## src/rtl/dpram_rd_pkg.sv

```systemverilog
// Shared types and constants for the dual-port RAM matrix reader.
package dpram_rd_pkg;

    typedef enum logic [1:0] {
        IDLE  = 2'd0,
        RUN   = 2'd1,
        DRAIN = 2'd2
    } rd_state_t;

    localparam int FIFO_DEPTH = 2;
    localparam int PTR_W      = $clog2(FIFO_DEPTH);
    localparam int CNT_W      = $clog2(FIFO_DEPTH + 1);

endpackage

```

## src/rtl/rd_skid_fifo.sv

```systemverilog
// Two-entry skid FIFO holding {last, data} beats returned by the RAM.
module rd_skid_fifo
    import dpram_rd_pkg::*;
#(
    parameter int W = 17
) (
    input  logic             clk,
    input  logic             rst_n,
    input  logic             push,
    input  logic             pop,
    input  logic [W-1:0]     din,
    output logic [W-1:0]     dout,
    output logic [CNT_W-1:0] count
);

    logic [W-1:0]     mem_q [FIFO_DEPTH];
    logic [PTR_W-1:0] wr_ptr_q;
    logic [PTR_W-1:0] rd_ptr_q;
    logic [CNT_W-1:0] count_q;

    always_ff @(posedge clk or negedge rst_n) begin
        if (!rst_n) begin
            for (int i = 0; i < FIFO_DEPTH; i++) begin
                mem_q[i] <= '0;
            end
            wr_ptr_q <= '0;
            rd_ptr_q <= '0;
            count_q  <= '0;
        end else begin
            if (push) begin
                mem_q[wr_ptr_q] <= din;
                wr_ptr_q        <= wr_ptr_q + PTR_W'(1);
            end
            if (pop) begin
                rd_ptr_q <= rd_ptr_q + PTR_W'(1);
            end
            count_q <= count_q + CNT_W'(push) - CNT_W'(pop);
        end
    end

    assign dout  = mem_q[rd_ptr_q];
    assign count = count_q;

endmodule

```

## src/rtl/dpram_matrix_reader.sv

```systemverilog
// Walks a rows x cols matrix in a dual-port RAM and streams it out as valid/ready beats.
// Define DPRAM_RD_TRANSPOSE_EN to add the transpose port for a column-major walk.
module dpram_matrix_reader
    import dpram_rd_pkg::*;
#(
    parameter int DATA = 16,
    parameter int ADDR = 5,
    parameter int DIM  = 3
) (
    input  logic            clk,
    input  logic            rst_n,
    input  logic            start,
    input  logic [ADDR-1:0] base,
    input  logic [DIM-1:0]  rows_m1,
    input  logic [DIM-1:0]  cols_m1,
`ifdef DPRAM_RD_TRANSPOSE_EN
    input  logic            transpose,
`endif
    output logic            busy,
    output logic            done,
    output logic [ADDR-1:0] ram_addr,
    output logic            ram_we,
    output logic [DATA-1:0] ram_din,
    input  logic [DATA-1:0] ram_dout,
    output logic            m_valid,
    input  logic            m_ready,
    output logic [DATA-1:0] m_data,
    output logic            m_last
);

    rd_state_t       state_q;
    logic [ADDR-1:0] addr_q;
    logic [DIM-1:0]  rows_q, cols_q;
    logic [DIM-1:0]  r_q, c_q;
    logic            inflight_q;
    logic            last_inflight_q;
    logic            done_q;
`ifdef DPRAM_RD_TRANSPOSE_EN
    logic            transpose_q;
    logic [ADDR-1:0] col_base_q;
    logic [ADDR-1:0] stride;
    assign stride = ADDR'(cols_q) + ADDR'(1);
`endif

    logic [CNT_W-1:0] fifo_count;
    logic [DATA:0]    fifo_head;
    logic [CNT_W:0]   occ;
    logic             pop, issue, is_final;

    // Occupancy counts the read already in flight so the FIFO can never overflow.
    assign pop      = m_valid & m_ready;
    assign occ      = (CNT_W+1)'(fifo_count) + (CNT_W+1)'(inflight_q) - (CNT_W+1)'(pop);
    assign issue    = (state_q == RUN) && (occ < (CNT_W+1)'(FIFO_DEPTH));
    assign is_final = (r_q == rows_q) && (c_q == cols_q);

    always_ff @(posedge clk or negedge rst_n) begin
        if (!rst_n) begin
            state_q         <= IDLE;
            addr_q          <= '0;
            rows_q          <= '0;
            cols_q          <= '0;
            r_q             <= '0;
            c_q             <= '0;
            inflight_q      <= 1'b0;
            last_inflight_q <= 1'b0;
            done_q          <= 1'b0;
`ifdef DPRAM_RD_TRANSPOSE_EN
            transpose_q     <= 1'b0;
            col_base_q      <= '0;
`endif
        end else begin
            done_q     <= 1'b0;
            inflight_q <= issue;
            if (issue) begin
                last_inflight_q <= is_final;
            end
            case (state_q)
                IDLE: begin
                    if (start) begin
                        state_q <= RUN;
                        addr_q  <= base;
                        rows_q  <= rows_m1;
                        cols_q  <= cols_m1;
                        r_q     <= '0;
                        c_q     <= '0;
`ifdef DPRAM_RD_TRANSPOSE_EN
                        transpose_q <= transpose;
                        col_base_q  <= base;
`endif
                    end
                end
                RUN: begin
                    if (issue) begin
`ifdef DPRAM_RD_TRANSPOSE_EN
                        if (transpose_q) begin
                            if (r_q == rows_q) begin
                                r_q        <= '0;
                                c_q        <= c_q + DIM'(1);
                                addr_q     <= col_base_q + ADDR'(1);
                                col_base_q <= col_base_q + ADDR'(1);
                            end else begin
                                r_q    <= r_q + DIM'(1);
                                addr_q <= addr_q + stride;
                            end
                        end else
`endif
                        begin
                            addr_q <= addr_q + ADDR'(1);
                            if (c_q == cols_q) begin
                                c_q <= '0;
                                r_q <= r_q + DIM'(1);
                            end else begin
                                c_q <= c_q + DIM'(1);
                            end
                        end
                        if (is_final) begin
                            state_q <= DRAIN;
                        end
                    end
                end
                DRAIN: begin
                    if (pop && m_last) begin
                        state_q <= IDLE;
                        done_q  <= 1'b1;
                    end
                end
                default: state_q <= IDLE;
            endcase
        end
    end

    rd_skid_fifo #(
        .W(DATA + 1)
    ) u_fifo (
        .clk   (clk),
        .rst_n (rst_n),
        .push  (inflight_q),
        .pop   (pop),
        .din   ({last_inflight_q, ram_dout}),
        .dout  (fifo_head),
        .count (fifo_count)
    );

    assign busy     = (state_q != IDLE);
    assign done     = done_q;
    assign ram_addr = addr_q;
    assign ram_we   = 1'b0;
    assign ram_din  = '0;
    assign m_valid  = (fifo_count != '0);
    assign m_data   = fifo_head[DATA-1:0];
    assign m_last   = m_valid & fifo_head[DATA];

endmodule

```

## config.mk

```make
export PLATFORM = asap7
export DESIGN_NAME = dpram_matrix_reader
export DESIGN_NICKNAME = d
export VERILOG_FILES = /design/src/rtl/dpram_rd_pkg.sv /design/src/rtl/rd_skid_fifo.sv /design/src/rtl/dpram_matrix_reader.sv
export SDC_FILE = /design/constraint.sdc
export NUM_CORES = 1
export LEC_CHECK = 0
export ABC_AREA = 1
export ABC_CLOCK_PERIOD_IN_PS = 170
export BUFFER_PORTS_ARGS = -buffer_cell BUFx2_ASAP7_75t_R
export CORE_MARGIN = 1
export CORE_UTILIZATION = 51
export CORNER = BC
export CTS_CLUSTER_DIAMETER = 10
export CTS_CLUSTER_SIZE = 24
export DETAILED_ROUTE_END_ITERATION = 12
export PLACE_DENSITY_LB_ADDON = 0.15
export SYNTH_ARGS = -nofsm -noshare
export SYNTH_HDL_FRONTEND = slang
export SYNTH_SLANG_ARGS = --single-unit
```

## constraint.sdc

```tcl
# times in ps, capacitances in fF
create_clock -name clk -period 170 [get_ports clk]
set_input_delay 34 -clock clk [delete_from_list [all_inputs] [get_ports clk]]
set_output_delay 34 -clock clk [all_outputs]
set_load 1 [all_outputs]
```

==> summary.md, run 1 <==
| Metric | Value |
|---|---|
| Final Setup Violations | 31 |
| Startpoint Class | flop |
| Most frequent cells in the layout | BUFx2, DFFASRHQNx1, TIEHIx1 |
| Top Family by Delay on Critical Path | flip-flops |
| Final core utilization | 0.678 |
| Die Ht | 11.8 um |
| Vias per cell | between 5 and 6 |
| WP buf/inv | 3 |
| Global routing's busiest layer | M2 |
| Clock Path Buffers | 2 |
| P_leak | 33.7 nW |
| Mapped Avg Cell Area | about 0.15 um^2 |
| Post-place instance area | 59.2 um^2 |
| Worst Path Required | roughly 140 ps |
| Flops & latches, synth | 60 |
| CTS tree | done |
| Number of max-slew violations in the final report | 0 |
| CP Capture Type | output port |
| Syn-to-layout area delta | 30.7% |
| Fin crit share | 1.18 |
| Fmax | between 5000 and 6000 MHz |
| Pwr Density | 59700 mW/mm^2 |
| Post-route insts no fill | approximately 580 |
| Crit path max fanout | 7 |
| M4 Track Usage GR | 0.0297 |
| Flop pwr share | 0.293 |
| Most frequent CP cell | BUFx3 |
| PnR worst setup slack | -29.8 ps |
| DRT iter0 DRCs | 38 |
| Core Region | ~95 um^2 |
| Fin Clk Skew | between 3 and 4 ps |
| Tmin final | between 150 and 200 ps |
| Diodes inserted | 0 |
| Failing checks | negative setup slack |
| Grt M2 use | 0.166 |
| Synthesized instance count | ~330 |
| DR vias | around 3300 |
| Total design power | between 3 and 4 mW |
| Register area share after synthesis | 0.462 |
| I/O pin count | 73 |
| RSZ-0062 raised after global routing | yes |
| Clock Power Share | 0.105 |
| CP Class | reg -> out |
| Internal Power | 2.33 mW |
| Switch share | 0.393 |
| Clock H-tree levels | 3 |
| First-pass GRT wire length | about 1400 um |
| Cell taking the most area after synthesis | DFFASRHQNx1 |
| Cts bufs inserted | 9 |
| Drt drc | 0 |
| Hold WC Path Type | in -> reg |
| Commonest non-fill, non-tap cell in the layout | BUFx2 |
| CP peak stage delay | 50 ps |
| M3 usage | 0.163 |
| Status | finished with violations |
| Die area | between 100 and 150 um^2 |
| Fill cells | between 500 and 600 |
| Vias in the first global route | approximately 3300 |
| Final hold violations | 0 |
| Peak supply drop | around 15000 uV |
| Syn. warnings | 1 |
| Switch Pwr | between 1.5 and 2 mW |
| Port Buf Inserts | between 50 and 60 |
| Setup TNS | -506 ps |
| Synth cell types | 28 |
| Synthesized cell area | 49.3 um^2 |
| Max Cap Viol | 0 |
| Die W | 11.8 um |
| Inst Count DP | between 500 and 600 |
| Initial Utilization | 0.519 |
| Synth area leaders | DFFASRHQNx1, NAND2x1, OA21x2 |
| Pre-CTS setup slack | -6.57 ps |
| Hold_ws | ~3.8 ps |
| Share of layout cells above drive strength 1 | 0.446 |
| Router iterations before antenna repair | 3 |
| Post-synth ARST share | 1.00 |
| Final wirelength | between 800 and 900 um |
| Arr. time, crit path | 166 ps |
| Combinational power share | 0.601 |
| NumNets Final | 538 |
| GRT Util Overall | 0.0804 |
| Antenna viol nets, final | 0 |
| Slowest-stage cell, CP | DFFASRHQNx1 |
| Clock Pin Slew Worst Setup and Hold Paths | between 20 and 25 ps |
| # rows | 36 |
| Worst skew pair latency | ~44 ps |
| Grt total ovfl | 0 |
| Largest net degree at the start of global routing | 23 |
| Worst-margin pin slew | 77.3 ps |
| Placer Congestion | 0.516 |
| Design area | about 64 um^2 |
| Root buffer cell | BUFx2 |
| Detailed placement HPWL | around 640 um |
| Yosys top cell area share | 0.462 |
| Avg WL per Cell | 1.49 um |
| Cells along the critical path | BUFx3, AOI22x1, OAI21x1, INVx1, BUFx3 |
| Synth Flop Type | DFFASRHQNx1 |
| Sink Count | 60 |
| Rel. slew slack | 0.758 |
kinds of logic (layout without fill, tap and decap cells):
kind of cell	after synthesis	after routing	synth area share
other	2	77	0.00178
AOI/OAI and AO/OA	87	87	0.189
DFF	60	60	0.462
and+or+nand+nor	112	112	0.218
xor gates and xnor gates	15	15	0.0488
buffers and inverters	58	160	0.0808
cells in the mapped netlist (8+ instances only):
| cell type | number |
|---|---|
| AOI21x1 | 23 |
| NOR2x1 | 24 |
| DFFASRHQNx1 | 60 |
| AND2x2 | 20 |
| OA21x2 | 35 |
| AO21x1 | 12 |
| AND3x1 | 8 |
| INVx1 | 21 |
| BUFx2 | 28 |
| XNOR2x2 | 8 |
| OAI21x1 | 16 |
| NAND2x1 | 47 |
layer usage:
metal / vias up / wire length (um)
M6: 0 / 0
M3: 158 / 440
M4: 57 / 78
M1: 1314 / -
M5: 0 / 50
M2: 1794 / 300
M7: - / 0
cell type report:
| cell class | instances | area (um^2) | share of cell area |
|---|---|---|---|
| flip-flops and latches | 60 | 22.7 | 0.353 |
| well taps | 72 | 2.10 | 0.0326 |
| inverters | 27 | 1.37 | 0.0213 |
| multi-input cells | 214 | 23.2 | 0.361 |
| tie cells | 77 | 3.37 | 0.0523 |
| clock buffers | 15 | 1.66 | 0.0258 |
| repair buffers | 118 | 9.94 | 0.154 |
final timing paths:
kind | cells past startpoint | from | slack [ps] | to
max | 5 | u_fifo.rd_ptr_q | -30 | m_last
min | 2 | ram_dout[1] | 4 | u_fifo.mem_q[1]
max reg2reg | 10 | u_fifo.count[0] | -9 | ram_addr[4]
min reg2reg | 1 | last_inflight_q | 45 | u_fifo.mem_q[33]
max in group asynchronous | 3 | rst_n | 106 | ram_addr[2]
min in group asynchronous | 2 | rst_n | 10 | u_fifo.rd_ptr_q
power by group through the flow:
| stage | Clock, mW | Combinational (mW) | Sequential, mW |
|---|---|---|---|
| 2_1_floorplan | 0 | 1.69 | 1.15 |
| 3_3_place_gp | 0 | 2.07 | 1.16 |
| 3_5_place_dp | 0 | 2.09 | 1.16 |
| 4_1_cts | 0.411 | 2.27 | 1.13 |
| 5_1_grt | 0.429 | 2.42 | 1.14 |
| 6_report | 0.405 | 2.31 | 1.13 |
worst reg2reg max path, stage delays in order (launching register included):
cell	delay, ps
DFFASRHQNx1	45
BUFx3	19
INVx5	6
NOR3x2	12
NOR2x2	12
INVx3	8
NAND2x2	8
OAI21x1	18
BUFx6f	22
NOR2x2	9
AOI21x1	9
registers in the layout, indices dropped and copies added, names as in the netlist, 2 cells and up:
| register | flops |
|---|---|
| ram_addr | 5 |
| cols_q | 3 |
| u_fifo.count | 2 |
| rows_q | 3 |
| state_q | 2 |
| c_q | 3 |
| u_fifo.mem_q | 34 |
| r_q | 3 |
what timing repair did:
action,4_1_cts,5_1_grt
hold endpoints to repair,21,18
pin swaps,8,6
setup endpoints to repair,33,36
hold buffers,7,11
gates cloned,1,0
setup buffers,8,6
gates resized for setup,15,4
Power figures use the tool's default switching activity.
==> run 2, diff against run 1 <==
CORE_UTILIZATION = 25   (was 51)
==> summary.md, run 2 (synthesis results as in run 1) <==
| Metric | Value |
|---|---|
| Hold_ws | 11.7 ps (+7.90 ps) |
| P_leak | 34.6 nW (+2.6%) |
| Hold WC Path Type | in -> reg |
| Max reg flops | 34 (unchanged) |
| Final core utilization | 0.344 (-0.334) |
| Most frequent cells in the layout | BUFx2, DFFASRHQNx1, TIEHIx1 |
| Arr. time, crit path | 165 ps (about the same) |
| Diodes inserted | 0 (unchanged) |
| Port Buf Inserts | 55 (unchanged) |
| Design area | 66.2 um^2 (+2.8%) |
| Vias in the first global route | 3302 (+0.61%) |
| Clock H-tree levels | 3 (unchanged) |
| Grt M2 use | 0.112 (-0.0543) |
| RSZ-0062 raised after global routing | yes |
| CP Capture Type | output port |
| Drt drc | 0 (unchanged) |
| Pwr Density | 58900 mW/mm^2 (-1.2%) |
| Cts bufs inserted | 9 (unchanged) |
| PnR worst setup slack | -29.3 ps (+0.577 ps) |
| Final wirelength | 972 um (+12%) |
| Core Region | 193 um^2 (+100%) |
| Startpoint Class | flop |
| Worst-margin pin slew | 95.5 ps (+18.2 ps) |
| NumNets Final | 549 (+2.0%) |
| Grt total ovfl | 0 (unchanged) |
| Final Setup Violations | 29 (-6.5%) |
| Failing checks | negative setup slack |
| CP Class | reg -> out |
| Detailed placement HPWL | 697 um (+9.7%) |
| Crit path max fanout | 8 (+1) |
| Syn-to-layout area delta | 34.4% |
| M3 usage | 0.0880 (-0.0745) |
| I/O pin count | 73 (unchanged) |
| Global routing's busiest layer | M2 |
| Router iterations before antenna repair | 2 (-1) |
| Post-place instance area | 60.5 um^2 (+2.2%) |
| Avg WL per Cell | 1.56 um (+4.3%) |
| Vias per cell | 5.38 (-5.6%) |
| Clock Path Buffers | 2 (unchanged) |
| Worst skew pair latency | 46 ps (+2 ps) |
| Rel. slew slack | 0.702 (-0.0568) |
| Fmax | 5020 MHz (+0.29%) |
| Placer Congestion | 0.506 (-2.1%) |
| Antenna viol nets, final | 0 (unchanged) |
| Die Ht | 16.0 um (+36%) |
| Die W | 16.0 um (+36%) |
| Fill cells | 967 (+75%) |
| Die area | 257 um^2 (+84%) |
| # rows | 51 (+42%) |
| DR vias | 3364 (+1.2%) |
| Reg with most FFs | u_fifo.mem_q |
| Sink Count | 60 (unchanged) |
| Max Cap Viol | 0 (unchanged) |
| Root buffer cell | BUFx4 |
| First-pass GRT wire length | 1610 um (+11%) |
| GRT Util Overall | 0.0491 (-0.0313) |
| Worst Path Required | 136 ps (about the same) |
| Setup TNS | -470 ps (+35.8 ps) |
| Clock Pin Slew Worst Setup and Hold Paths | 15 ps (-5 ps) |
| Fin crit share | 1.17 (-0.00340) |
| Commonest non-fill, non-tap cell in the layout | BUFx2 |
| Status | finished with violations |
| Initial Utilization | 0.256 (-0.263) |
| Final hold violations | 0 (unchanged) |
| CTS tree | done |
| Tmin final | 199 ps (-0.577 ps) |
| Share of layout cells above drive strength 1 | 0.459 (+0.0127) |
| DRT iter0 DRCs | 22 (-42%) |
| Number of max-slew violations in the final report | 0 (unchanged) |
| Largest net degree at the start of global routing | 60 (+160%) |
| Fin Clk Skew | 2.59 ps (-0.790 ps) |
| Peak supply drop | 9350 uV (-39%) |
| M4 Track Usage GR | 0.0268 (-0.00289) |
## run 2: changes by cell type in the layout (fill, tap and decap cells not counted), sizes merged
cell / change
BUF: +9
INV: +3
## run 2: power by group
part	total, mW	leakage (nW)	internal (mW)	switching, mW
Clock	0.419	1.32	0.216	0.204
Sequential	1.13	7.08	0.915	0.215
Combinational	2.35	26.2	1.23	1.12
Total	3.90	34.6	2.36	1.54
## run 2: critical path: stages (launching register included)
cell and delay, ps:
DFFASRHQNx1 50, BUFx6f 21, AOI22x1 12, OAI21x1 12, INVx1 10, BUFx3 14
## run 2: final cells by class
class / instances / area, um^2 / share of cell area
Clock buffer: 13 / 1.47 / 0.0222
Clock inverter: 3 / 0.233 / 0.00352
Inverter: 27 / 1.37 / 0.0207
Multi-Input combinational cell: 214 / 23.3 / 0.352
Sequential cell: 60 / 22.7 / 0.344
Tap cell: 102 / 2.97 / 0.0449
Tie cell: 77 / 3.37 / 0.0509
Timing Repair Buffer: 129 / 10.8 / 0.163
## run 2: per-layer routing
layer / vias up / routed length [um]
M2: 1847 / 422
M7: - / 0
M3: 139 / 434
M4: 41 / 75
M1: 1337 / -
M5: 0 / 40
M6: 0 / 0
## run 2: repair_timing
| action | 4_1_cts | 5_1_grt |
|---|---|---|
| hold buffers | 16 | 9 |
| endpoints found under the hold margin | 19 | 17 |
| gates cloned | 0 | 0 |
| setup buffers | 9 | 5 |
| pin swaps | 10 | 2 |
| setup endpoints to repair | 32 | 35 |
| gates resized for setup | 16 | 3 |
## run 2: path summary, 6_finish.rpt
| kind | startpoint | slack (ps) | depth (start not counted) | end |
|---|---|---|---|---|
| max | u_fifo.rd_ptr_q | -29 | 5 | m_last |
| min reg2reg | ram_addr[2] | 38 | 1 | ram_addr[2] |
| max in group asynchronous | rst_n | 114 | 4 | rows_q[0] |
| max reg2reg | u_fifo.count[0] | -5 | 9 | r_q[1] |
| min in group asynchronous | rst_n | 14 | 4 | u_fifo.mem_q[1] |
| min | cols_m1[1] | 12 | 3 | cols_q[1] |
## run 2: through the flow
step | std cells | setup WS (ps) | power, mW
2_1_floorplan | 409 | -15.6 | 2.84
3_3_place_gp | 571 | -2.17 | 3.30
3_5_place_dp | 571 | -4.21 | 3.31
6_report | 625 | -29.3 | 3.90
4_1_cts | 611 | -32.8 | 3.89
5_1_grt | 625 | -38.7 | 4.08
==> run 3, diff against run 2 <==
CAP_MARGIN = 5   (was default)
MAX_ROUTING_LAYER = M5   (was default)
PLACE_DENSITY = 0.57   (was default)
PLACE_DENSITY_LB_ADDON = default   (was 0.15)
==> summary.md, run 3 (synthesis results as in run 1) <==
| Metric | Value |
|---|---|
| Status | finished with violations |
| Failing checks | negative setup slack |
| Worst-margin pin slew | 142 ps (+46.5 ps) |
| Clock H-tree levels | 3 (unchanged) |
| WL M4 | 64 um (-15%) |
| Syn-to-layout area delta | 35.9% |
| Worst Path Required | 136 ps (about the same) |
| Root buffer cell | BUFx4 |
| DRT M2 WL | 405 um (-4.0%) |
| Share of layout cells above drive strength 1 | 0.460 (+0.000724) |
| First-pass GRT wire length | 1610 um (-0.12%) |
| Switch Pwr | 1.58 mW (+2.9%) |
| Detailed placement HPWL | 710 um (+1.9%) |
| Die W | 16.0 um (unchanged) |
| I/O pin count | 73 (unchanged) |
| Placer Congestion | 0.588 (+16%) |
| PnR worst setup slack | -33.7 ps (-4.39 ps) |
| Total design power | 4.06 mW (+4.0%) |
| Sink Count | 60 (unchanged) |
| Crit path max fanout | 5 (-3) |
| Startpoint Class | flop |
| Max reg flops | 34 (unchanged) |
| Inst Count DP | 566 (-0.88%) |
| Flop pwr share | 0.280 (-0.010) |
| Clock Path Buffers | 2 (unchanged) |
| # rows | 51 (unchanged) |
| Design area | 66.9 um^2 (+1.1%) |
| Max Cap Viol | 0 (unchanged) |
| Hold WC Path Type | in -> reg |
| Final wirelength | 982 um (+1.0%) |
| CP Class | reg -> out |
| Most frequent CP cell | BUFx3 |
| Peak supply drop | 12700 uV (+36%) |
| GRT Util Overall | 0.0633 (+0.0142) |
| Clock Pin Slew Worst Setup and Hold Paths | 16 ps (about the same) |
| Combinational power share | 0.603 (about the same) |
| Final core utilization | 0.348 (+0.00378) |
| Antenna viol nets, final | 0 (unchanged) |
| Router iterations before antenna repair | 3 (+1) |
| Fmax | 4910 MHz (-2.2%) |
| DR vias | 3359 (-0.15%) |
| Final Setup Violations | 28 (-3.4%) |
| DRT iter0 DRCs | 60 (+170%) |
| Avg WL per Cell | 1.58 um (+1.5%) |
| Final hold violations | 0 (unchanged) |
| Post-route insts no fill | 622 (-0.48%) |
| Post-place instance area | 60.1 um^2 (-0.72%) |
| CTS tree | done |
| Cts bufs inserted | 9 (unchanged) |
| Clock Power Share | 0.116 (+0.008) |
| Slowest-stage cell, CP | DFFASRHQNx1 |
| CP Capture Type | output port |
| Internal Power | 2.47 mW (+4.6%) |
| Port Buf Inserts | 55 (unchanged) |
| Most frequent cells in the layout | DFFASRHQNx1, TIEHIx1, BUFx2 |
| Die area | 257 um^2 (unchanged) |
| Vias per cell | 5.40 (+0.33%) |
| Arr. time, crit path | 170 ps (+4 ps) |
| P_leak | 35.8 nW (+3.3%) |
| Number of max-slew violations in the final report | 0 (unchanged) |
| Diodes inserted | 0 (unchanged) |
| Initial Utilization | 0.256 (unchanged) |
| CP peak stage delay | 40 ps (-10 ps) |
| Hold_ws | 3.43 ps (-8.32 ps) |
| Drt drc | 0 (unchanged) |
| Die Ht | 16.0 um (unchanged) |
| Tmin final | 204 ps (+4.39 ps) |
| Cells along the critical path | BUFx3, BUFx3, AOI22x1, OAI21x1, INVx2, BUFx3 |
| RSZ-0062 raised after global routing | yes |
| Fin Clk Skew | 3.34 ps (+0.749 ps) |
| Fin crit share | 1.20 (+0.0258) |
| Switch share | 0.390 (-0.00396) |
| Vias in the first global route | 3332 (+0.91%) |
| Rel. slew slack | 0.556 (-0.145) |
| Reg with most FFs | u_fifo.mem_q |
| Largest net degree at the start of global routing | 61 (+1.7%) |
| Core Region | 193 um^2 (unchanged) |
| Pwr Density | 60600 mW/mm^2 (+2.8%) |
| Grt total ovfl | 0 (unchanged) |
| M3 Wirelength | 475 um (+9.4%) |
| NumNets Final | 546 (-0.55%) |
| Worst skew pair latency | 47 ps (about the same) |
-- run 3: cell count changes in the layout (fill, tap and decap cells not counted), sizes merged --
cell,change
BUF,-4
INV,+1
-- run 3: worst paths after layout --
kind	endpoint	cells after the start	start	slack, ps
setup / recovery	m_last	6	u_fifo.rd_ptr_q	-34
hold / removal	u_fifo.mem_q[24]	2	ram_dout[7]	3
setup reg to reg	ram_addr[4]	9	u_fifo.count[0]	-10
hold reg to reg	ram_addr[2]	1	ram_addr[2]	39
max in group asynchronous	u_fifo.mem_q[21]	3	rst_n	118
min in group asynchronous	rows_q[2]	3	rst_n	4
-- run 3: area by class of cell --
cell class	count	area [um^2]
Tie cell	77	3.37
Sequential cell	60	22.7
Tap cell	102	2.97
Clock inverter	4	0.335
Fill cell	926	126
Inverter	27	1.41
Clock buffer	12	1.62
Timing Repair Buffer	126	10.7
Multi-Input combinational cell	214	23.8
-- run 3: repair_timing --
item / 4_1_cts / 5_1_grt
hold buffers: 14 / 7
endpoints found under the hold margin: 17 / 15
endpoints found under the setup margin: 33 / 35
gates resized for setup: 28 / 21
cloned: 1 / 1
setup buffers: 10 / 10
pin swaps: 15 / 5
-- run 3: worst max-delay path, delay by kind of cell (launching register included) --
family,cells,cell delay [ps]
flops,1,40
buf+inv,4,57
compound gates,2,25
-- run 3: through the flow --
| step | TNS [ps] | setup WS [ps] |
|---|---|---|
| 6_report | -556 | -33.7 |
| 4_1_cts | -575 | -36.6 |
| 5_1_grt | -770 | -41.8 |
| 2_1_floorplan | -99.1 | -15.6 |
| 3_3_place_gp | -12.9 | -3.64 |
| 3_5_place_dp | -29.0 | -7.43 |
-- run 3: power groups by stage --
stage               Clock (mW)  Combinational, mW  Sequential [mW]
CTS                      0.481               2.33             1.14
global route             0.498               2.57             1.15
detailed placement           0               2.13             1.16
global placement             0               2.11             1.16
finish                   0.473               2.45             1.14
floorplan                    0               1.69             1.15
-- run 3: layer usage --
layer / global-route usage / share of wire / vias up
M5: 0.0184 / 0.037 / 0
M3: 0.0950 / 0.48 / 143
M2: 0.107 / 0.41 / 1845
M4: 0.0183 / 0.065 / 40
M7: - / 0 / -
M1: - / - / 1331
M6: - / 0 / 0
